This design was run with modified .lib files in place of the original ASAP7 PDK's. Gate delays, capacitances and power were changed (see the excerpt below), so these are not the results of the original ASAP7. The PDK's .lef, .gds and wire RC files are unchanged.

<file path="src/rtl/div_radix4_sched.sv">
// Two-requester scheduler in front of one shared radix-4 SRT mantissa divider.
// Arbitrates round-robin, latches the winner's operands, runs the divider
// through a clear / clock-enable window and returns the quotient to the
// requester that issued the operation over a valid/ready channel.
module div_radix4_sched #(
  parameter int WL      = 24,  // operand/quotient word length, 1.(WL-1) format
  parameter int N       = 12,  // divider iteration count
  parameter int DIV_LAT = 13,  // div_ce-high cycles until div_dout is sampled
  parameter int CW      = 4    // iteration counter width
) (
  input  logic          CLK,
  input  logic          nRST,
  input  logic          req0_valid,
  output logic          req0_ready,
  input  logic [WL-1:0] req0_x,
  input  logic [WL-1:0] req0_d,
  input  logic          req1_valid,
  output logic          req1_ready,
  input  logic [WL-1:0] req1_x,
  input  logic [WL-1:0] req1_d,
  output logic          rsp0_valid,
  input  logic          rsp0_ready,
  output logic          rsp1_valid,
  input  logic          rsp1_ready,
  output logic [WL-1:0] rsp_q,
  output logic          rsp_err,
  output logic          div_nrst,
  output logic          div_ce,
  output logic [WL-1:0] div_x,
  output logic [WL-1:0] div_d,
  input  logic [WL-1:0] div_dout,
  output logic          busy
);

  // The divider latency is its iteration count plus its output register, and
  // the counter must be able to reach the last RUN index.
  if ((DIV_LAT != N + 1) || ((1 << CW) <= DIV_LAT)) begin : g_param_chk
    $error("div_radix4_sched: inconsistent N/DIV_LAT/CW");
  end

  typedef enum logic [1:0] {
    S_IDLE = 2'd0,
    S_CLR  = 2'd1,
    S_RUN  = 2'd2,
    S_DONE = 2'd3
  } state_t;

  // A divisor is only legal for the SRT divider when its leading bit is set.
  function automatic logic f_divisor_normalized(input logic [WL-1:0] d);
    return d[WL-1];
  endfunction

  state_t        r_state;
  state_t        w_state_nxt;

  logic          r_rr_last;
  logic          r_owner;
  logic          r_err;
  logic [CW-1:0] r_cnt;
  logic [WL-1:0] r_x;
  logic [WL-1:0] r_d;
  logic [WL-1:0] r_q;

  logic          r_div_nrst;
  logic          r_div_ce;
  logic          r_rsp0_valid;
  logic          r_rsp1_valid;
  logic          r_busy;

  logic          w_grant;
  logic          w_gnt_owner;
  logic          w_owner_nxt;
  logic [WL-1:0] w_gnt_x;
  logic [WL-1:0] w_gnt_d;
  logic          w_run_last;
  logic          w_rsp_take;
  logic          w_req0_ready;
  logic          w_req1_ready;

  assign w_grant     = (r_state == S_IDLE) && (req0_valid || req1_valid);
  assign w_gnt_x     = w_gnt_owner ? req1_x : req0_x;
  assign w_gnt_d     = w_gnt_owner ? req1_d : req0_d;
  assign w_owner_nxt = w_grant ? w_gnt_owner : r_owner;
  assign w_run_last  = (r_cnt == CW'(DIV_LAT - 1));
  assign w_rsp_take  = r_owner ? rsp1_ready : rsp0_ready;

  // Round-robin pick: a lone requester wins, a tie goes to the one not served last.
  always_comb begin
    w_gnt_owner = 1'b0;
    if (req0_valid && req1_valid) begin
      w_gnt_owner = ~r_rr_last;
    end else if (req1_valid) begin
      w_gnt_owner = 1'b1;
    end else begin
      w_gnt_owner = 1'b0;
    end
  end

  // Next-state logic and the combinational accept strobe for the winner.
  always_comb begin
    w_state_nxt  = r_state;
    w_req0_ready = 1'b0;
    w_req1_ready = 1'b0;
    case (r_state)
      S_IDLE: begin
        if (w_grant) begin
          w_req0_ready = ~w_gnt_owner;
          w_req1_ready = w_gnt_owner;
          if (f_divisor_normalized(w_gnt_d)) begin
            w_state_nxt = S_CLR;
          end else begin
            w_state_nxt = S_DONE;
          end
        end else begin
          w_state_nxt = S_IDLE;
        end
      end
      S_CLR: begin
        w_state_nxt = S_RUN;
      end
      S_RUN: begin
        if (w_run_last) begin
          w_state_nxt = S_DONE;
        end else begin
          w_state_nxt = S_RUN;
        end
      end
      S_DONE: begin
        if (w_rsp_take) begin
          w_state_nxt = S_IDLE;
        end else begin
          w_state_nxt = S_DONE;
        end
      end
      default: begin
        w_state_nxt = S_IDLE;
      end
    endcase
  end

  // State register.
  always_ff @(posedge CLK or negedge nRST) begin
    if (!nRST) begin
      r_state <= S_IDLE;
    end else begin
      r_state <= w_state_nxt;
    end
  end

  // Control outputs are registered from the next state so they line up with it.
  always_ff @(posedge CLK or negedge nRST) begin
    if (!nRST) begin
      r_div_nrst   <= 1'b0;
      r_div_ce     <= 1'b0;
      r_rsp0_valid <= 1'b0;
      r_rsp1_valid <= 1'b0;
      r_busy       <= 1'b0;
    end else begin
      r_div_nrst   <= (w_state_nxt == S_RUN) || (w_state_nxt == S_DONE);
      r_div_ce     <= (w_state_nxt == S_RUN);
      r_rsp0_valid <= (w_state_nxt == S_DONE) && !w_owner_nxt;
      r_rsp1_valid <= (w_state_nxt == S_DONE) && w_owner_nxt;
      r_busy       <= (w_state_nxt != S_IDLE);
    end
  end

  // Operand latch on grant, iteration counting and quotient capture.
  always_ff @(posedge CLK or negedge nRST) begin
    if (!nRST) begin
      r_rr_last <= 1'b1;
      r_owner   <= 1'b0;
      r_err     <= 1'b0;
      r_cnt     <= '0;
      r_x       <= '0;
      r_d       <= '0;
      r_q       <= '0;
    end else begin
      case (r_state)
        S_IDLE: begin
          if (w_grant) begin
            r_x       <= w_gnt_x;
            r_d       <= w_gnt_d;
            r_owner   <= w_gnt_owner;
            r_rr_last <= w_gnt_owner;
            if (!f_divisor_normalized(w_gnt_d)) begin
              r_q   <= '0;
              r_err <= 1'b1;
            end
          end
        end
        S_CLR: begin
          r_cnt <= '0;
        end
        S_RUN: begin
          r_cnt <= r_cnt + CW'(1);
          if (w_run_last) begin
            r_q   <= div_dout;
            r_err <= 1'b0;
          end
        end
        default: begin
          r_cnt <= r_cnt;
        end
      endcase
    end
  end

  assign req0_ready = w_req0_ready;
  assign req1_ready = w_req1_ready;
  assign rsp0_valid = r_rsp0_valid;
  assign rsp1_valid = r_rsp1_valid;
  assign rsp_q      = r_q;
  assign rsp_err    = r_err;
  assign div_nrst   = r_div_nrst;
  assign div_ce     = r_div_ce;
  assign div_x      = r_x;
  assign div_d      = r_d;
  assign busy       = r_busy;

endmodule

</file>
<file path="config.mk">
export PLATFORM = asap7
export DESIGN_NAME = div_radix4_sched
export DESIGN_NICKNAME = d
export VERILOG_FILES = /design/src/rtl/div_radix4_sched.sv
export SDC_FILE = /design/constraint.sdc
export NUM_CORES = 1
export LEC_CHECK = 0
export ABC_AREA = 1
export BC_NLDM_LIB_FILES = /design/modified/asap7sc7p5t_AO_RVT_FF_nldm_211120.lib /design/modified/asap7sc7p5t_INVBUF_RVT_FF_nldm_220122.lib /design/modified/asap7sc7p5t_OA_RVT_FF_nldm_211120.lib /design/modified/asap7sc7p5t_SIMPLE_RVT_FF_nldm_211120.lib /design/modified/asap7sc7p5t_SEQ_RVT_FF_nldm_220123.lib
export BUFFER_PORTS_ARGS = -buffer_cell BUFx2_ASAP7_75t_R
export CORE_MARGIN = 1
export CORE_UTILIZATION = 35
export CORNER = BC
export CTS_CLUSTER_SIZE = 10
export DETAILED_ROUTE_END_ITERATION = 10
export PLACE_DENSITY_LB_ADDON = 0.12
export SLEW_MARGIN = 20
export SYNTH_ARGS = -nofsm -noshare
export SYNTH_HDL_FRONTEND = slang
export SYNTH_SLANG_ARGS = --single-unit
</file>
<file path="constraint.sdc">
# times in ps, capacitances in fF
create_clock -name CLK -period 130 [get_ports CLK]
set_input_delay 19.5 -clock CLK [delete_from_list [all_inputs] [get_ports CLK]]
set_output_delay 19.5 -clock CLK [all_outputs]
set_load 2 [all_outputs]
</file>
<file path="asap7_excerpts/config.mk">
# From asap7/config.mk (excerpt)
# A value set with ?= is a default, which the design's own settings replace.
export DONT_USE_CELLS          = *x1p*_ASAP7* *xp*_ASAP7*
export DONT_USE_CELLS          += SDF* ICG*
export IO_PLACER_H             ?= M4
export IO_PLACER_V             ?= M5
export PLACE_DENSITY ?= 0.60
export MIN_ROUTING_LAYER       ?= M2
export MIN_CLK_ROUTING_LAYER   ?= M4
export MAX_ROUTING_LAYER       ?= M7
</file>
<file path="asap7_excerpts/tech.lef">
# From asap7/lef/asap7_tech_1x_201209.lef (excerpt)
LAYER M2
  TYPE ROUTING ;
  DIRECTION HORIZONTAL ;
  WIDTH 0.018 ;
  PITCH 0.045 0.036 ;
END M2
LAYER M3
  TYPE ROUTING ;
  DIRECTION VERTICAL ;
  PITCH 0.036 ;
  WIDTH 0.018 ;
END M3
LAYER M4
  TYPE ROUTING ;
  DIRECTION HORIZONTAL ;
  PITCH 0.048 ;
  WIDTH 0.024 ;
END M4
LAYER M5
  TYPE ROUTING ;
  DIRECTION VERTICAL ;
  PITCH 0.048 ;
  WIDTH 0.024 ;
END M5
LAYER M6
  TYPE ROUTING ;
  DIRECTION HORIZONTAL ;
  PITCH 0.064 ;
  WIDTH 0.032 ;
END M6
LAYER M7
  TYPE ROUTING ;
  DIRECTION VERTICAL ;
  PITCH 0.064 ;
  WIDTH 0.032 ;
  TYPE ROUTING ;
  DIRECTION VERTICAL ;
END M7
# From asap7/lef/asap7sc7p5t_28_R_1x_220121a.lef (excerpt)
SITE asap7sc7p5t
  CLASS CORE ;
  SIZE 0.054 BY 0.270 ;
END asap7sc7p5t
</file>
<file path="asap7_excerpts/setRC.tcl">
# From asap7/setRC.tcl (excerpt)
# Resistance in kohm and capacitance in fF, per um of wire. Final timing uses extracted values instead.
set_layer_rc -layer M2 -resistance 4.62311E-02 -capacitance 1.84542E-01
set_layer_rc -layer M3 -resistance 3.63251E-02 -capacitance 1.53955E-01
set_layer_rc -layer M4 -resistance 2.03083E-02 -capacitance 1.89434E-01
set_layer_rc -layer M5 -resistance 1.93005E-02 -capacitance 1.71593E-01
set_layer_rc -layer M6 -resistance 1.18619E-02 -capacitance 1.76146E-01
set_layer_rc -layer M7 -resistance 1.25311E-02 -capacitance 1.47030E-01
set_wire_rc -signal -resistance 3.23151E-02 -capacitance 1.73323E-01
set_wire_rc -clock -resistance 5.13971E-02 -capacitance 1.44549E-01
</file>
<file path="asap7_excerpts/modified/cells.lib">
/* modified .lib (not the original values) */
/* An excerpt, not the whole library; the values are the modified ones that the flow read. It holds,
   for a selection of cell families, the type with the most total area after synthesis (run 1). Some
   cells of the worst setup path after layout (run 1) are included. Delay tables are given for some
   arcs of that path, cut to the rows and columns near its slews and loads. Of an arc's conditions,
   only those that set its delay on the path are kept. Further tables are examples, with their first
   few index points only. All files have the units and conditions of the first. Everything else is
   left out. */
/* /design/modified/asap7sc7p5t_AO_RVT_FF_nldm_211120.lib (modified) */
library (asap7sc7p5t_AO_RVT_FF_nldm_211120) {
  delay_model : table_lookup;
  capacitive_load_unit (1,ff);
  leakage_power_unit : "1pW";
  time_unit : "1ps";
  voltage_unit : "1V";
  nom_voltage : 0.77;
  lu_table_template (delay_template_7x7_x1) {
    variable_1 : input_net_transition;
    variable_2 : total_output_net_capacitance;
  }
  power_lut_template (power_template_7x7_x1) {
    variable_1 : input_transition_time;
    variable_2 : total_output_net_capacitance;
  }
  cell (AO22x1_ASAP7_75t_R) {
    area : 0.13122;
    leakage_power () {
      value : 50.3143;
    }
    pin (Y) {
      direction : output;
      function : "(A1 * A2) + (B1 * B2)";
      max_capacitance : 46.08;
      internal_power () {
        related_pin : "B2";
        when : "(!A1 * !A2 * B1)";
        rise_power (power_template_7x7_x1) {
          index_1 ("5, 10");
          index_2 ("0.72, 1.44");
          values ( \
            "0.183282, 0.190777", \
            "0.177064, 0.184121" \
          );
        }
      }
    }
    pin (A1) {
      direction : input;
      capacitance : 0.386063;
    }
    pin (A2) {
      direction : input;
      capacitance : 0.419516;
    }
    pin (B1) {
      direction : input;
      capacitance : 0.408722;
    }
    pin (B2) {
      direction : input;
      capacitance : 0.4335;
    }
  }
  cell (AOI211x1_ASAP7_75t_R) {
    area : 0.17496;
    pin (Y) {
      direction : output;
      function : "(!A1 * !B * !C) + (!A2 * !B * !C)";
      max_capacitance : 46.08;
      timing () {
        related_pin : "B";
        timing_sense : negative_unate;
        timing_type : combinational;
        when : "(!A1 * A2 * !C)";
        cell_fall (delay_template_7x7_x1) {
          index_1 ("10, 20");
          index_2 ("1.44, 2.88");
          values ( \
            "5.32489, 7.17125", \
            "6.82301, 8.91184" \
          );
        }
      }
    }
    pin (A1) {
      direction : input;
      capacitance : 0.851666;
    }
    pin (A2) {
      direction : input;
      capacitance : 0.92721;
    }
    pin (B) {
      direction : input;
      capacitance : 0.906818;
    }
    pin (C) {
      direction : input;
      capacitance : 0.985502;
    }
  }
}
/* /design/modified/asap7sc7p5t_INVBUF_RVT_FF_nldm_220122.lib (modified) */
library (asap7sc7p5t_INVBUF_RVT_FF_nldm_211120) {
  lu_table_template (delay_template_7x7_x1) {
    variable_1 : input_net_transition;
    variable_2 : total_output_net_capacitance;
  }
  cell (BUFx2_ASAP7_75t_R) {
    area : 0.0729;
    leakage_power () {
      value : 46.9684;
    }
    pin (Y) {
      direction : output;
      function : "A";
      max_capacitance : 92.16;
    }
    pin (A) {
      direction : input;
      capacitance : 0.652057;
    }
  }
  cell (BUFx6f_ASAP7_75t_R) {
    area : 0.1458;
    pin (Y) {
      direction : output;
      function : "A";
      max_capacitance : 184.32;
      timing () {
        related_pin : "A";
        timing_sense : positive_unate;
        timing_type : combinational;
        cell_fall (delay_template_7x7_x1) {
          index_1 ("5, 10, 20");
          index_2 ("2.88, 5.76");
          values ( \
            "10.9624, 12.4954", \
            "12.5632, 14.0851", \
            "15.4542, 16.9996" \
          );
        }
      }
    }
    pin (A) {
      direction : input;
      capacitance : 1.50647;
    }
  }
  cell (INVx1_ASAP7_75t_R) {
    area : 0.04374;
    leakage_power () {
      value : 21.2005;
    }
    pin (Y) {
      direction : output;
      function : "!A";
      max_capacitance : 46.08;
      timing () {
        related_pin : "A";
        timing_sense : negative_unate;
        timing_type : combinational;
        cell_rise (delay_template_7x7_x1) {
          index_1 ("5, 10");
          index_2 ("0.72, 1.44");
          values ( \
            "4.42733, 6.11076", \
            "5.68724, 7.54427" \
          );
        }
      }
    }
    pin (A) {
      direction : input;
      capacitance : 0.786273;
    }
  }
}
/* /design/modified/asap7sc7p5t_OA_RVT_FF_nldm_211120.lib (modified) */
library (asap7sc7p5t_OA_RVT_FF_nldm_211120) {
  lu_table_template (delay_template_7x7_x1) {
    variable_1 : input_net_transition;
    variable_2 : total_output_net_capacitance;
  }
  power_lut_template (power_template_7x7_x1) {
    variable_1 : input_transition_time;
    variable_2 : total_output_net_capacitance;
  }
  cell (OAI21x1_ASAP7_75t_R) {
    area : 0.11664;
    leakage_power () {
      value : 43.9558;
    }
    pin (Y) {
      direction : output;
      function : "(!A1 * !A2) + (!B)";
      max_capacitance : 46.08;
      timing () {
        related_pin : "A1";
        timing_sense : negative_unate;
        timing_type : combinational;
        cell_rise (delay_template_7x7_x1) {
          index_1 ("5, 10, 20");
          index_2 ("0.72, 1.44");
          values ( \
            "4.2695, 5.34242", \
            "5.11253, 6.16862", \
            "6.51946, 7.82572" \
          );
        }
      }
      internal_power () {
        related_pin : "B";
        when : "(!A1 * A2)";
        rise_power (power_template_7x7_x1) {
          index_1 ("5, 10");
          index_2 ("0.72, 1.44, 2.88");
          values ( \
            "0.520064, 0.53012, 0.544106", \
            "0.508016, 0.514084, 0.526906" \
          );
        }
      }
    }
    pin (A1) {
      direction : input;
      capacitance : 1.17725;
    }
    pin (A2) {
      direction : input;
      capacitance : 1.02497;
    }
    pin (B) {
      direction : input;
      capacitance : 1.30995;
    }
  }
}
/* /design/modified/asap7sc7p5t_SIMPLE_RVT_FF_nldm_211120.lib (modified) */
library (asap7sc7p5t_SIMPLE_RVT_FF_nldm_250407) {
  lu_table_template (delay_template_7x7) {
    variable_1 : input_net_transition;
    variable_2 : total_output_net_capacitance;
  }
  cell (AND3x1_ASAP7_75t_R) {
    area : 0.08748;
    cell_leakage_power : 54.81;
    leakage_power () {
      value : 54.81;
    }
    pin (Y) {
      direction : output;
      function : "(A * B * C)";
      max_capacitance : 46.08;
      timing () {
        related_pin : "A";
        timing_sense : positive_unate;
        timing_type : combinational;
        cell_rise (delay_template_7x7) {
          index_1 ("5, 10");
          index_2 ("0.72, 1.44, 2.88");
          values ( \
            "16.0344, 18.6404, 23.0903", \
            "17.3127, 19.9042, 24.3472" \
          );
        }
      }
    }
    pin (A) {
      direction : input;
      capacitance : 0.633722;
    }
    pin (B) {
      direction : input;
      capacitance : 0.594074;
    }
    pin (C) {
      direction : input;
      capacitance : 0.626054;
    }
  }
  cell (NAND2x1_ASAP7_75t_R) {
    area : 0.08748;
    cell_leakage_power : 63.5298;
    leakage_power () {
      value : 63.5298;
    }
    pin (Y) {
      direction : output;
      function : "(!A) + (!B)";
      max_capacitance : 46.08;
    }
    pin (A) {
      direction : input;
      capacitance : 1.41346;
    }
    pin (B) {
      direction : input;
      capacitance : 1.41552;
    }
  }
  cell (NAND2x2_ASAP7_75t_R) {
    area : 0.1458;
    pin (Y) {
      direction : output;
      function : "(!A) + (!B)";
      max_capacitance : 92.16;
      timing () {
        related_pin : "B";
        timing_sense : negative_unate;
        timing_type : combinational;
        cell_rise (delay_template_7x7) {
          index_1 ("10, 20, 40");
          index_2 ("2.88, 5.76");
          values ( \
            "6.72807, 9.41451", \
            "8.68642, 11.6701", \
            "11.459, 15.3754" \
          );
        }
      }
    }
    pin (A) {
      direction : input;
      capacitance : 2.74981;
    }
    pin (B) {
      direction : input;
      capacitance : 2.91051;
    }
  }
  cell (NOR2x1_ASAP7_75t_R) {
    area : 0.08748;
    cell_leakage_power : 27.065;
    leakage_power () {
      value : 27.065;
    }
    pin (Y) {
      direction : output;
      function : "(!A * !B)";
      max_capacitance : 46.08;
      timing () {
        related_pin : "A";
        timing_sense : negative_unate;
        timing_type : combinational;
        cell_rise (delay_template_7x7) {
          index_1 ("5, 10");
          index_2 ("0.72, 1.44, 2.88");
          values ( \
            "5.35426, 6.84497, 9.76061", \
            "6.316, 7.85429, 10.7845" \
          );
        }
      }
    }
    pin (A) {
      direction : input;
      capacitance : 1.20928;
    }
    pin (B) {
      direction : input;
      capacitance : 1.22565;
    }
  }
  cell (TIEHIx1_ASAP7_75t_R) {
    area : 0.04374;
    cell_leakage_power : 0.665931;
    leakage_power () {
      value : 0.665931;
    }
    pin (H) {
      direction : output;
      function : "1";
    }
  }
}
/* /design/modified/asap7sc7p5t_SEQ_RVT_FF_nldm_220123.lib (modified) */
library (asap7sc7p5t_SEQ_RVT_FF_nldm_220123) {
  lu_table_template (delay_template_7x7) {
    variable_1 : input_net_transition;
    variable_2 : total_output_net_capacitance;
  }
  power_lut_template (passive_power_template_7x1) {
    variable_1 : input_transition_time;
  }
  cell (DFFASRHQNx1_ASAP7_75t_R) {
    area : 0.37908;
    leakage_power () {
      value : 120.123;
    }
    pin (QN) {
      direction : output;
      function : "IQN";
      max_capacitance : 46.08;
      timing () {
        related_pin : "CLK";
        timing_sense : non_unate;
        timing_type : rising_edge;
        cell_fall (delay_template_7x7) {
          index_1 ("10, 20, 40");
          index_2 ("2.88, 5.76");
          values ( \
            "29.9426, 35.9134", \
            "31.6814, 37.6526", \
            "34.2468, 40.2227" \
          );
        }
      }
    }
    pin (CLK) {
      direction : input;
      capacitance : 0.467931;
      internal_power () {
        when : "(!D * !RESETN * !SETN * !QN)";
        rise_power (passive_power_template_7x1) {
          index_1 ("5, 10");
          values ( \
            "0.438195, 0.431855" \
          );
        }
      }
    }
    pin (D) {
      direction : input;
      capacitance : 0.579789;
    }
    pin (RESETN) {
      direction : input;
      capacitance : 0.746705;
    }
    pin (SETN) {
      direction : input;
      capacitance : 1.08295;
    }
    ff (IQN,IQNN) {
      clear : "!SETN";
      clocked_on : "CLK";
      next_state : "!D";
      preset : "!RESETN";
    }
  }
}
</file>
# results with the modified .lib
=== Cells and area after synthesis (run 1), for the excerpt's cell types ===
{| class="wikitable"
|+ Instances and area
! library cell !! count !! area of all instances (µm²)
|-
| DFFASRHQNx1 || 85 || 32.222
|-
| AO22x1 || 47 || 6.167
|-
| OAI21x1 || 50 || 5.832
|-
| INVx1 || 99 || 4.330
|-
| AND3x1 || 25 || 2.187
|-
| AOI211x1 || 7 || 1.225
|-
| BUFx2 || 16 || 1.166
|-
| NOR2x1 || 9 || 0.787
|-
| BUFx6f || 5 || 0.729
|-
| NAND2x1 || 8 || 0.700
|-
| NAND2x2 || 1 || 0.146
|-
| TIEHIx1 || 1 || 0.044
|-
| other types (13) || 75 || 7.465
|-
| total || 428 || 63.000
|}

=== Slew, load and delay along the final worst setup path (run 1) ===
Loads are pin plus wire capacitance. Wire resistance can move a delay away from a plain table lookup.

* Path type: register to output
* Clock arrival at the launching flip-flop: 44.5 ps

{| class="wikitable"
|+ Arc by arc
! library cell !! pins !! edges !! input wire delay (ps) !! input slew (ps) !! load (fF) !! cell delay (ps)
|-
| DFFASRHQNx1 || CLK to QN || rise to fall || 0.0 || 17.0 || 5.49 || 36.3
|-
| NAND2x2 || B to Y || fall to rise || 0.4 || 25.4 || 4.13 || 10.5
|-
| AOI211x1 || B to Y || rise to fall || 0.8 || 13.7 || 2.50 || 7.2
|-
| BUFx6f || A to Y || fall to fall || 0.2 || 17.2 || 3.88 || 14.9
|-
| BUFx6f || A to Y || fall to fall || 1.2 || 7.8 || 2.28 || 11.5
|}

* Data arrival time: 127.8 ps
* Required time: 110.5 ps
* Path slack: -17.3 ps

# results with the modified .lib
==> qor.json, run 1 <==
{
  "outcome": "finished, violations left",
  "failed_checks": "negative setup slack",
  "final_cell_area_sq_um": 106,
  "tritoncts": "built",
  "floorplan.die_area_sq_um": 238,
  "required_ps": 111,
  "hold_viol": 0,
  "synth_cell_type_count": 25,
  "max_freq_mhz": 6790,
  "drive_above_1_share": 0.518,
  "worst_path_max_delay_cell": "DFFASRHQNx1_ASAP7_75t_R",
  "globalplace.congestion": 0.565,
  "synthDominantCellAreaShare": 0.511,
  "critical_path_peak_fanout": 4,
  "layout_setup_ws_ps": -17.3,
  "worst_path_dominant_cell_family": "flip-flops",
  "timing.critical_path.arrival_ps": 128,
  "floorplan.die.height_um": 15.4,
  "setup_viol": 52,
  "critical_path.cell_chain": "NAND2x2, AOI211x1, BUFx6f, BUFx6f",
  "total_number_of_placement_rows": 49,
  "power-per-cell-area_nw_per_um2": 64800,
  "finalNetCount": 1088,
  "grt.overflow.total": 0,
  "detailed_place_hpwl_mm": 1.22,
  "synth-seq-cells": 85,
  "synth_area_sq_um": 63.0,
  "clk_slew_on_worst_s_h_paths_ps": 19,
  "post-route-drc-count": 0,
  "cts_max_level": 3,
  "synthesis.instances": 428,
  "min_period_ps": 147,
  "fin_tns_setup_ps": -309,
  "synth_top_flop_cell": "DFFASRHQNx1_ASAP7_75t_R",
  "synth_sequential_area_ratio": 0.511,
  "layout_worst_path_cycle_share": 1.13,
  "timing_worst_setup_path_type": "reg -> out",
  "finalClockSkew_ps": 3.04,
  "cts_buffers": 9,
  "pin_count_of_the_biggest_net_entering_global_routing": 45,
  "clock_tree.buffer_depth": 2,
  "design.portCount": 206,
  "area_growth_syn_to_layout_pct": 67.5,
  "cts.root.buffer_cell": "BUFx4_ASAP7_75t_R",
  "timing.critical_path.slowest_cell_delay_ps": 36,
  "synth.most_common_cell": "INVx1_ASAP7_75t_R",
  "maximum_vdd_drop_uv": 14800,
  "placedInstanceArea_sq_um": 84.1,
  "clkLatencyLatePin_ps": 46,
  "slew_headroom": 0.751,
  "via_count_of_the_first_global_routing_pass": 5975,
  "dieWidth_um": 15.4,
  "route.antenna.remaining_nets": 0,
  "synthTopCellsByCount": "INVx1_ASAP7_75t_R, DFFASRHQNx1_ASAP7_75t_R, AO21x1_ASAP7_75t_R",
  "hold_path.class": "in -> reg",
  "avgRoutedWirePerCell_um": 1.80,
  "count_of_input_and_output_buffers": 205,
  "diodes": 0,
  "post_drt_via_cell_ratio": 5.90,
  "yosys_warnings": 1,
  "critPathLaunchType": "flip-flop",
  "total_leakage_power_nw": 30.6,
  "timing.critical_path.mode_cell": "BUFx6f_ASAP7_75t_R",
  "crit_path_end_kind": "primary output",
  "drv_cap": 0,
  "hold-worst-slack_ps": 2.21,
  "synth.avg_cell_area_sq_um": 0.147,
  "synth.area.top_cells": "DFFASRHQNx1_ASAP7_75t_R, AO22x1_ASAP7_75t_R, OAI21x1_ASAP7_75t_R",
  "synth_async_sr_flop_share": 1.00,
  "vias": 6288,
  "routed_wire_length_mm": 1.92,
  "core_area_sq_um": 176,
  "synthDominantAreaCellType": "DFFASRHQNx1_ASAP7_75t_R",
  "grt.total_usage": 0.0915,
  "grt_pass1_wl_mm": 2.82,
  "max_slew.worst_pin.slew_ps": 79.7,
  "cts.sinks": 85,
  "first_iter_violations": 109,
  "timing.critical_path.buf_inv": 2,
  "drt-pass1-iter-count": 3,
  "fillers": 927,
  "rsz0062_at_grt": "yes",
  "final_max_slew_viol_count": 0,
  "starting_density_of_the_core": 0.357
}
cells by family after synthesis:
logic type | after synthesis | synth area share
compound gates | 167 | 0.302
simple gates | 47 | 0.0692
flops | 85 | 0.511
buf+inv | 128 | 0.117
other cells | 1 | 0.000694
registers in the layout, indices dropped and copies added (netlist names), 4 cells and up:
register,cells
div_x,24
r_cnt,4
div_d,24
rsp_q,24
cell type report:
cell class | count | area, sq um | area share
flip-flops and latches | 85 | 32.2 | 0.305
inverters | 100 | 4.48 | 0.0424
clock buffers | 14 | 1.66 | 0.0158
well taps | 98 | 2.86 | 0.0271
clock inverters | 2 | 0.131 | 0.00124
multi-input cells | 214 | 23.8 | 0.225
repair buffers | 467 | 36.7 | 0.348
tie cells | 85 | 3.72 | 0.0352
layout by cell type (no fill, tap or decap):
cell | Yosys | routed
AND2x4_ASAP7_75t_R | 0 | 1
AND3x1_ASAP7_75t_R | 25 | 25
AO21x1_ASAP7_75t_R | 54 | 54
AO21x2_ASAP7_75t_R | 1 | 1
AO22x1_ASAP7_75t_R | 47 | 40
AO22x2_ASAP7_75t_R | 0 | 7
AO32x1_ASAP7_75t_R | 1 | 1
AOI211x1_ASAP7_75t_R | 7 | 7
AOI21x1_ASAP7_75t_R | 5 | 5
AOI22x1_ASAP7_75t_R | 1 | 1
BUFx12f_ASAP7_75t_R | 2 | 2
BUFx2_ASAP7_75t_R | 16 | 418
BUFx3_ASAP7_75t_R | 2 | 21
BUFx4_ASAP7_75t_R | 0 | 9
BUFx4f_ASAP7_75t_R | 3 | 1
BUFx6f_ASAP7_75t_R | 5 | 27
BUFx8_ASAP7_75t_R | 0 | 3
DFFASRHQNx1_ASAP7_75t_R | 85 | 85
INVx1_ASAP7_75t_R | 99 | 98
INVx2_ASAP7_75t_R | 0 | 1
INVx3_ASAP7_75t_R | 0 | 1
INVx4_ASAP7_75t_R | 0 | 1
INVx5_ASAP7_75t_R | 1 | 1
NAND2x1_ASAP7_75t_R | 8 | 7
NAND2x2_ASAP7_75t_R | 1 | 2
NOR2x1_ASAP7_75t_R | 9 | 8
NOR2x2_ASAP7_75t_R | 2 | 3
NOR3x2_ASAP7_75t_R | 0 | 1
OA21x2_ASAP7_75t_R | 1 | 1
OAI21x1_ASAP7_75t_R | 50 | 50
TIEHIx1_ASAP7_75t_R | 1 | 85
worst min-delay path: stages:
cell and delay [ps]:
BUFx2_ASAP7_75t_R 11, NAND2x1_ASAP7_75t_R 4, OAI21x1_ASAP7_75t_R 3, AOI21x1_ASAP7_75t_R 4, INVx1_ASAP7_75t_R 7, AOI211x1_ASAP7_75t_R 8
layer usage:
layer,vias up,track usage,routed length [um]
M1,2390,-,-
M3,482,0.176,921
M4,124,0.0351,206
M7,-,0,0
M6,0,0,0
M2,3292,0.191,666
M5,0,0.0495,125
per-stage QoR:
stage	setup WS [ps]	util	power (mW)	cells
floorplan	7.90	-	4.54	512
global placement	0.153	0.476	5.41	808
detailed placement	0.119	0.476	5.43	808
CTS	-20.7	0.564	6.57	1005
global route	-24.0	0.598	7.04	1065
finish	-17.3	0.598	6.84	1065
power breakdown:
part / total [mW] / leakage, nW / switching [mW] / internal, mW
sequential: 2.36 / 6.09 / 0.261 / 2.10
clock: 0.741 / 0.763 / 0.328 / 0.413
combinational: 3.74 / 23.8 / 1.51 / 2.23
final timing paths:
kind | start | end | slack, ps | cells after the start
min reg2reg | rsp_q[1] | rsp_q[1] | 22 | 1
max in group asynchronous | nRST | r_rr_last | 84 | 3
max | div_nrst | req0_ready | -17 | 4
min | rsp0_ready | rsp1_valid | 2 | 6
max reg2reg | div_nrst | rsp_q[9] | -11 | 8
min in group asynchronous | nRST | r_state[0] | 4 | 3
repair_timing:
action	in CTS	in global routing
setup buffers	10	7
cloned	3	6
resized for setup	15	41
hold endpoints to repair	125	33
hold buffers	168	53
pin swaps	3	19
endpoints found under the setup margin	4	40
Power figures use the tool's default switching activity.
==> run 2, diff against run 1 <==
--- a/config.mk
+++ b/config.mk
@@ -8,6 +8,7 @@
 export ABC_AREA = 1
 export BC_NLDM_LIB_FILES = /design/modified/asap7sc7p5t_AO_RVT_FF_nldm_211120.lib /design/modified/asap7sc7p5t_INVBUF_RVT_FF_nldm_220122.lib /design/modified/asap7sc7p5t_OA_RVT_FF_nldm_211120.lib /design/modified/asap7sc7p5t_SIMPLE_RVT_FF_nldm_211120.lib /design/modified/asap7sc7p5t_SEQ_RVT_FF_nldm_220123.lib
 export BUFFER_PORTS_ARGS = -buffer_cell BUFx2_ASAP7_75t_R
+export CORE_ASPECT_RATIO = 0.8
 export CORE_MARGIN = 1
 export CORE_UTILIZATION = 35
 export CORNER = BC
# results with the modified .lib
==> qor.json, run 2 (synthesized netlist as in run 1, its figures left out) <==
{
  "area_growth_syn_to_layout_pct": 65.3,
  "floorplan.die.height": {"value": 14, "unit": "um", "change": "-9.2%"},
  "most-common-layout-cells": "BUFx2_ASAP7_75t_R, INVx1_ASAP7_75t_R, DFFASRHQNx1_ASAP7_75t_R, TIEHIx1_ASAP7_75t_R, AO21x1_ASAP7_75t_R",
  "required": {"value": 111, "unit": "ps", "change": "about the same"},
  "final_cell_area": {"value": 104, "unit": "sq um", "change": "-1.3%"},
  "maximum_vdd_drop": {"value": 16200, "unit": "uV", "change": "+9.0%"},
  "finalClockSkew": {"value": 2.88, "unit": "ps", "change": "-0.161 ps"},
  "diodes": {"value": 0, "change": "unchanged"},
  "min_period": {"value": 145, "unit": "ps", "change": "-2.39 ps"},
  "reg2reg_depth": {"value": 8, "change": "unchanged"},
  "timing.critical_path.arrival": {"value": 125, "unit": "ps", "change": "-2 ps"},
  "timing.critical_path.buf_inv": {"value": 4, "change": "+2"},
  "crit-reg2reg-launch": "div_nrst",
  "floorplan.die_area": {"value": 238, "unit": "sq um", "change": "+0.15%"},
  "cts.root.buffer_cell": "BUFx4_ASAP7_75t_R",
  "clkLatencyLatePin": {"value": 45, "unit": "ps", "change": "about the same"},
  "setup_viol": {"value": 20, "change": "-62%"},
  "max_slew.worst_pin.slew": {"value": 72.6, "unit": "ps", "change": "-7.13 ps"},
  "cts.sinks": {"value": 85, "change": "unchanged"},
  "layout_worst_path_cycle_share": {"value": 1.11, "change": "-0.0184"},
  "drv_cap": {"value": 0, "change": "unchanged"},
  "critical_path.cell_chain": "BUFx3, INVx2, BUFx6f, BUFx6f",
  "design.portCount": {"value": 206, "change": "unchanged"},
  "max_freq": {"value": 6900, "unit": "MHz", "change": "+1.6%"},
  "power-per-cell-area": {"value": 64000, "unit": "nW/um^2", "change": "-1.4%"},
  "worst_path_dominant_cell_family": "buffers and inverters",
  "cts_max_level": {"value": 3, "change": "unchanged"},
  "timing.critical_path.slowest_cell_delay": {"value": 35, "unit": "ps", "change": "about the same"},
  "post_drt_via_cell_ratio": {"value": 5.94, "change": "+0.64%"},
  "fin_tns_setup": {"value": -87.1, "unit": "ps", "change": "+221 ps"},
  "p_comb_frac": {"value": 0.530, "change": "-0.016"},
  "placed_cells": {"value": 796, "change": "-1.5%"},
  "critPathLaunchType": "flip-flop",
  "tritoncts": "built",
  "placedInstanceArea": {"value": 83.5, "unit": "sq um", "change": "-0.69%"},
  "post-route-drc-count": {"value": 0, "change": "unchanged"},
  "routed_wire_length": {"value": 1.83, "unit": "mm", "change": "-4.6%"},
  "grt.total_usage": {"value": 0.0888, "change": "-0.00272"},
  "cts_buffers": {"value": 9, "change": "unchanged"},
  "internal_power": {"value": 4.60, "unit": "mW", "change": "-3.0%"},
  "switching_share": {"value": 0.309, "change": "+0.00260"},
  "count_of_input_and_output_buffers": {"value": 205, "change": "unchanged"},
  "globalplace.congestion": {"value": 0.552, "change": "-2.4%"},
  "hold_viol": {"value": 0, "change": "unchanged"},
  "clock_tree.buffer_depth": {"value": 2, "change": "unchanged"},
  "outcome": "finished, violations left",
  "hold_depth": {"value": 5, "change": "-1"},
  "grt_pass1_wl": {"value": 2.72, "unit": "mm", "change": "-3.5%"},
  "dieWidth": {"value": 17, "unit": "um", "change": "+10%"},
  "hold_path_end": "rsp_q[3]",
  "crit_path_end_kind": "primary output",
  "vias": {"value": 6257, "change": "-0.49%"},
  "core_area": {"value": 178, "unit": "sq um", "change": "+0.70%"},
  "failed_checks": "negative setup slack",
  "switchingPower": {"value": 2.06, "unit": "mW", "change": "-1.8%"},
  "finalNetCount": {"value": 1086, "change": "-0.18%"},
  "avgRoutedWirePerCell": {"value": 1.74, "unit": "um", "change": "-3.5%"},
  "detailed_place_hpwl": {"value": 1.23, "unit": "mm", "change": "+0.49%"},
  "seq_power_share": {"value": 0.355, "change": "+0.010"},
  "reg2reg_slack": {"value": -7, "unit": "ps", "change": "+4 ps"},
  "via_count_of_the_first_global_routing_pass": {"value": 5909, "change": "-1.1%"},
  "timing_worst_setup_path_type": "reg -> out",
  "layout_setup_ws": {"value": -14.9, "unit": "ps", "change": "+2.39 ps"},
  "total_leakage_power": {"value": 29.5, "unit": "nW", "change": "-3.6%"},
  "hold_path.class": "in -> reg",
  "slew_headroom": {"value": 0.773, "change": "+0.0223"},
  "critical_path_peak_fanout": {"value": 3, "change": "-1"},
  "pwr-share-clk": {"value": 0.116, "change": "+0.008"},
  "timing.critical_path.mode_cell": "BUFx6f_ASAP7_75t_R",
  "worst_path_max_delay_cell": "DFFASRHQNx1_ASAP7_75t_R",
  "starting_density_of_the_core": {"value": 0.355, "change": "-0.00249"},
  "min_from": "div_dout[3]",
  "total_number_of_placement_rows": {"value": 44, "change": "-10%"},
  "layout.cells.most_common": "BUFx2_ASAP7_75t_R",
  "final_max_slew_viol_count": {"value": 0, "change": "unchanged"},
  "first_iter_violations": {"value": 105, "change": "-3.7%"},
  "clk_slew_on_worst_s_h_paths": {"value": 17, "unit": "ps", "change": "about the same"},
  "route.antenna.remaining_nets": {"value": 0, "change": "unchanged"},
  "final-instance-count-excl-fill": {"value": 1053, "change": "-1.1%"},
  "end_of_the_worst_register_to_register_path": "r_cnt[2]",
  "pin_count_of_the_biggest_net_entering_global_routing": {"value": 41, "change": "-8.9%"},
  "drive_above_1_share": {"value": 0.510, "change": "-0.00825"},
  "grt.overflow.total": {"value": 0, "change": "unchanged"},
  "rsz0062_at_grt": "yes",
  "drt-pass1-iter-count": {"value": 3, "change": "unchanged"}
}
-- run 2: cell types whose count changed in the layout (fill, tap and decap cells not counted), moves of 2 or more --
cell,before,now
BUFx6f_ASAP7_75t_R,27,18
BUFx2_ASAP7_75t_R,418,427
AO22x2_ASAP7_75t_R,7,0
INVx2_ASAP7_75t_R,1,4
AO22x1_ASAP7_75t_R,40,47
BUFx8_ASAP7_75t_R,3,1
BUFx3_ASAP7_75t_R,21,18
-- run 2: repair_timing --
item / CTS / global route
pin swaps: 8 / 26
hold endpoints to repair: 92 / 40
hold buffers: 166 / 59
setup endpoints to repair: 3 / 64
resized for setup: 16 / 16
gates cloned: 1 / 4
setup buffers: 9 / 6
-- run 2: layout make-up --
class,count,area (sq um)
tap,88,2.57
multi-input combinational,214,23.5
tie,85,3.72
clock inverter,3,0.190
sequential,85,32.2
inverter,100,4.46
fill,949,73.6
timing repair buffer,465,35.7
clock buffer,13,1.71
-- run 2: power by group through the flow --
stage	Sequential, mW	Clock, mW	Combinational (mW)
after floorplan	2.36	0	2.18
after global placement	2.39	0	3.00
after detailed placement	2.40	0	3.01
after CTS	2.36	0.787	3.40
after global routing	2.38	0.811	3.67
final	2.36	0.772	3.53
-- run 2: worst reg2reg max path, stage by stage (launching register included) --
cell and delay (ps):
DFFASRHQNx1_ASAP7_75t_R 35, BUFx3_ASAP7_75t_R 17, INVx2_ASAP7_75t_R 6, BUFx6f_ASAP7_75t_R 12
BUFx3_ASAP7_75t_R 19, NOR2x2_ASAP7_75t_R 14, NOR2x1_ASAP7_75t_R 7, AO21x1_ASAP7_75t_R 6
AND2x2_ASAP7_75t_R 13
-- run 2: how the worst max path moves through the flow --
stage | start | endpoint | slack (ps) | cells after the start
3_5_place_dp | r_state[0] | rsp_q[11] | 7 | 7
4_1_cts | div_nrst | req1_ready | -19 | 4
2_1_floorplan | r_state[0] | rsp_q[10] | 8 | 7
6_report | div_nrst | div_nrst | -15 | 4
3_3_place_gp | r_state[0] | rsp_q[12] | 8 | 7
5_1_grt | div_nrst | div_nrst | -21 | 4
-- run 2: metal layers --
| metal | wire [um] | track usage | up-vias |
|---|---|---|---|
| M1 | - | - | 2386 |
| M2 | 640 | 0.187 | 3287 |
| M3 | 887 | 0.176 | 435 |
| M4 | 171 | 0.0320 | 149 |
| M5 | 133 | 0.0406 | 0 |
| M6 | 0 | 0 | 0 |
| M7 | 0 | 0 | - |
-- run 2: stage by stage --
step	hold slack, ps	util	worst slack, ps	power, mW
after detailed placement	22.8	0.470	6.63	5.40
after floorplan	3.51	-	7.90	4.54
after CTS	-13.1	0.557	-18.6	6.55
final	2.40	0.586	-14.9	6.66
after global routing	0.0812	0.586	-21.4	6.86
after global placement	22.6	0.470	7.59	5.39
==> run 3, diff against run 2 <==
==> constraint.sdc (replaced) <==
# times in ps, capacitances in fF
create_clock -name CLK -period 170 [get_ports CLK]
set_input_delay 25.5 -clock CLK [delete_from_list [all_inputs] [get_ports CLK]]
set_output_delay 25.5 -clock CLK [all_outputs]
set_load 2 [all_outputs]
# results with the modified .lib
==> qor.json, run 3 (synthesized netlist as in run 1, its figures left out) <==
{
  "post_drt_via_cell_ratio": {"value": 5.99, "change": "+0.73%"},
  "drive_above_1_share": {"value": 0.462, "change": "-0.0476"},
  "slew_headroom": {"value": 0.706, "change": "-0.0673"},
  "timing.critical_path.buf_inv": {"value": 1, "change": "-3"},
  "drv_cap": {"value": 0, "change": "unchanged"},
  "tritoncts": "built",
  "required": {"value": 145, "unit": "ps", "change": "+34 ps"},
  "grt_pass1_wl": {"value": 2.68, "unit": "mm", "change": "-1.5%"},
  "layout_worst_path_cycle_share": 0.943,
  "final_max_slew_viol_count": {"value": 0, "change": "unchanged"},
  "min_from": "req1_d[23]",
  "power-per-cell-area": {"value": 52300, "unit": "nW/um^2", "change": "-18%"},
  "design.portCount": {"value": 206, "change": "unchanged"},
  "setup_viol": {"value": 0, "change": "-100%"},
  "first_iter_violations": {"value": 75, "change": "-29%"},
  "post-route-drc-count": {"value": 0, "change": "unchanged"},
  "dieWidth": {"value": 17, "unit": "um", "change": "unchanged"},
  "count_of_input_and_output_buffers": {"value": 205, "change": "unchanged"},
  "m3RoutedLength": {"value": 806, "unit": "um", "change": "-9.1%"},
  "area_growth_syn_to_layout_pct": 53.6,
  "timing.critical_path.arrival": {"value": 135, "unit": "ps", "change": "+9 ps"},
  "pin_count_of_the_biggest_net_entering_global_routing": {"value": 53, "change": "+29%"},
  "worst_path_max_delay_cell": "DFFASRHQNx1_ASAP7_75t_R",
  "grt.overflow.total": {"value": 0, "change": "unchanged"},
  "rsz0062_at_grt": "no",
  "end_of_the_worst_register_to_register_path": "div_d[8]",
  "cts_buffers": {"value": 9, "change": "unchanged"},
  "min_period_ps": 160,
  "cts.root.buffer_cell": "BUFx4_ASAP7_75t_R",
  "hold-worst-slack": {"value": 1.28, "unit": "ps", "change": "-1.12 ps"},
  "drt-pass1-iter-count": {"value": 4, "change": "+1"},
  "fin_tns_setup": {"value": 0, "unit": "ps", "change": "+87.1 ps"},
  "hold_viol": {"value": 0, "change": "unchanged"},
  "floorplan.die_area": {"value": 238, "unit": "sq um", "change": "unchanged"},
  "core_area": {"value": 178, "unit": "sq um", "change": "unchanged"},
  "starting_density_of_the_core": {"value": 0.355, "change": "unchanged"},
  "cts_max_level": {"value": 3, "change": "unchanged"},
  "detailroute.wirelength.m4": {"value": 169, "unit": "um", "change": "-1.2%"},
  "route.antenna.remaining_nets": {"value": 0, "change": "unchanged"},
  "reg2reg_depth": {"value": 6, "change": "-2"},
  "globalplace.congestion": {"value": 0.552, "change": "about the same"},
  "finalNetCount": {"value": 1008, "change": "-7.2%"},
  "critical_path_peak_fanout": {"value": 5, "change": "+2"},
  "grt.total_usage": {"value": 0.0873, "change": "-0.00157"},
  "total_leakage_power": {"value": 25.9, "unit": "nW", "change": "-12%"},
  "timing.critical_path.slowest_cell_delay": {"value": 43, "unit": "ps", "change": "+8 ps"},
  "max_freq_mhz": 6240,
  "critical_path.cell_chain": "NAND2x2, AOI211x1, BUFx2",
  "finalClockSkew": {"value": 2.93, "unit": "ps", "change": "+0.0463 ps"},
  "clk_slew_on_worst_s_h_paths": {"value": 19, "unit": "ps", "change": "about the same"},
  "max_slew.worst_pin.slew": {"value": 94.1, "unit": "ps", "change": "+21.5 ps"},
  "cts.sinks": {"value": 85, "change": "unchanged"},
  "crit-reg2reg-launch": "r_state[0]",
  "timing_worst_setup_path_type": "reg -> out",
  "diodes": {"value": 0, "change": "unchanged"},
  "worst_path_dominant_cell_family": "flip-flops",
  "dr.max_layer_used": "M5",
  "via_count_of_the_first_global_routing_pass": {"value": 5868, "change": "-0.69%"},
  "hold_depth": {"value": 4, "change": "-1"},
  "routed_wire_length": {"value": 1.69, "unit": "mm", "change": "-7.6%"},
  "avgRoutedWirePerCell": {"value": 1.74, "unit": "um", "change": "-0.19%"},
  "outcome": "completed",
  "reg2reg_slack": {"value": 11, "unit": "ps", "change": "+17 ps"},
  "cts_repair_resize_count": {"value": 0, "change": "-16"},
  "floorplan.die.height": {"value": 14, "unit": "um", "change": "unchanged"},
  "vias": {"value": 5836, "change": "-6.7%"},
  "layout.cells.most_common": "BUFx2_ASAP7_75t_R",
  "most-common-layout-cells": "BUFx2_ASAP7_75t_R, INVx1_ASAP7_75t_R, DFFASRHQNx1_ASAP7_75t_R, TIEHIx1_ASAP7_75t_R, AO21x1_ASAP7_75t_R",
  "maximum_vdd_drop": {"value": 12700, "unit": "uV", "change": "-21%"},
  "clkLatencyLatePin": {"value": 45, "unit": "ps", "change": "about the same"},
  "crit_path_end_kind": "primary output",
  "detailed_place_hpwl": {"value": 1.19, "unit": "mm", "change": "-3.1%"},
  "hold_path_end": "div_d[23]",
  "detail_route.wirelength.m2": {"value": 572, "unit": "um", "change": "-11%"},
  "clock_tree.buffer_depth": {"value": 2, "change": "unchanged"},
  "total_number_of_placement_rows": {"value": 44, "change": "unchanged"},
  "hold_path.class": "in -> reg",
  "critPathLaunchType": "flip-flop"
}
## run 3: tightest hold or removal path: stages
cell,delay (ps)
BUFx2_ASAP7_75t_R,10
INVx1_ASAP7_75t_R,7
AOI22x1_ASAP7_75t_R,6
OA21x2_ASAP7_75t_R,7
## run 3: report_power, final
group | switching [mW] | total (mW) | internal (mW)
sequential | 0.196 | 1.80 | 1.61
combinational | 1.10 | 2.69 | 1.59
clock | 0.259 | 0.570 | 0.311
## run 3: what timing repair did
action | CTS | global route
endpoints found under the hold margin | 72 | 7
setup buffers | 3 | 0
setup endpoints to repair | 2 | 0
hold buffers | 162 | 5
## run 3: how the worst max path moves through the flow
stage / startpoint / endpoint / slack (ps) / cells after the start
2_1_floorplan: r_state[0] / rsp_q[10] / 48 / 7
3_3_place_gp: r_state[0] / div_ce / 29 / 7
3_5_place_dp: r_state[0] / div_ce / 28 / 7
4_1_cts: r_state[0] / req1_ready / 7 / 3
5_1_grt: r_state[0] / req1_ready / 2 / 3
6_report: r_state[0] / req1_ready / 10 / 3
## run 3: per-layer routing
metal,global-route usage,vias to the layer above
M7,0,-
M6,0,0
M5,0.0428,0
M4,0.0293,145
M3,0.175,365
M2,0.181,3095
M1,-,2231
## run 3: final cells by class
| cell class | count | area (sq um) |
|---|---|---|
| fillers | 997 | 80.9 |
| multi-input cells | 214 | 23.4 |
| clock inverters | 3 | 0.204 |
| repair buffers | 387 | 28.7 |
| clock buffers | 13 | 1.60 |
| inverters | 100 | 4.43 |
| flip-flops and latches | 85 | 32.2 |
| well taps | 88 | 2.57 |
| tie cells | 85 | 3.72 |
## run 3: per-stage QoR
stage	util	total power [mW]	setup WS (ps)	std cells	area, sq um
after CTS	0.543	5.08	6.71	970	96.4
final	0.545	5.06	9.75	975	96.8
after global placement	0.464	4.07	28.9	789	82.5
after detailed placement	0.464	4.09	27.7	789	82.5
after global routing	0.545	5.23	1.54	975	96.8
after floorplan	-	3.47	47.9	512	66.7
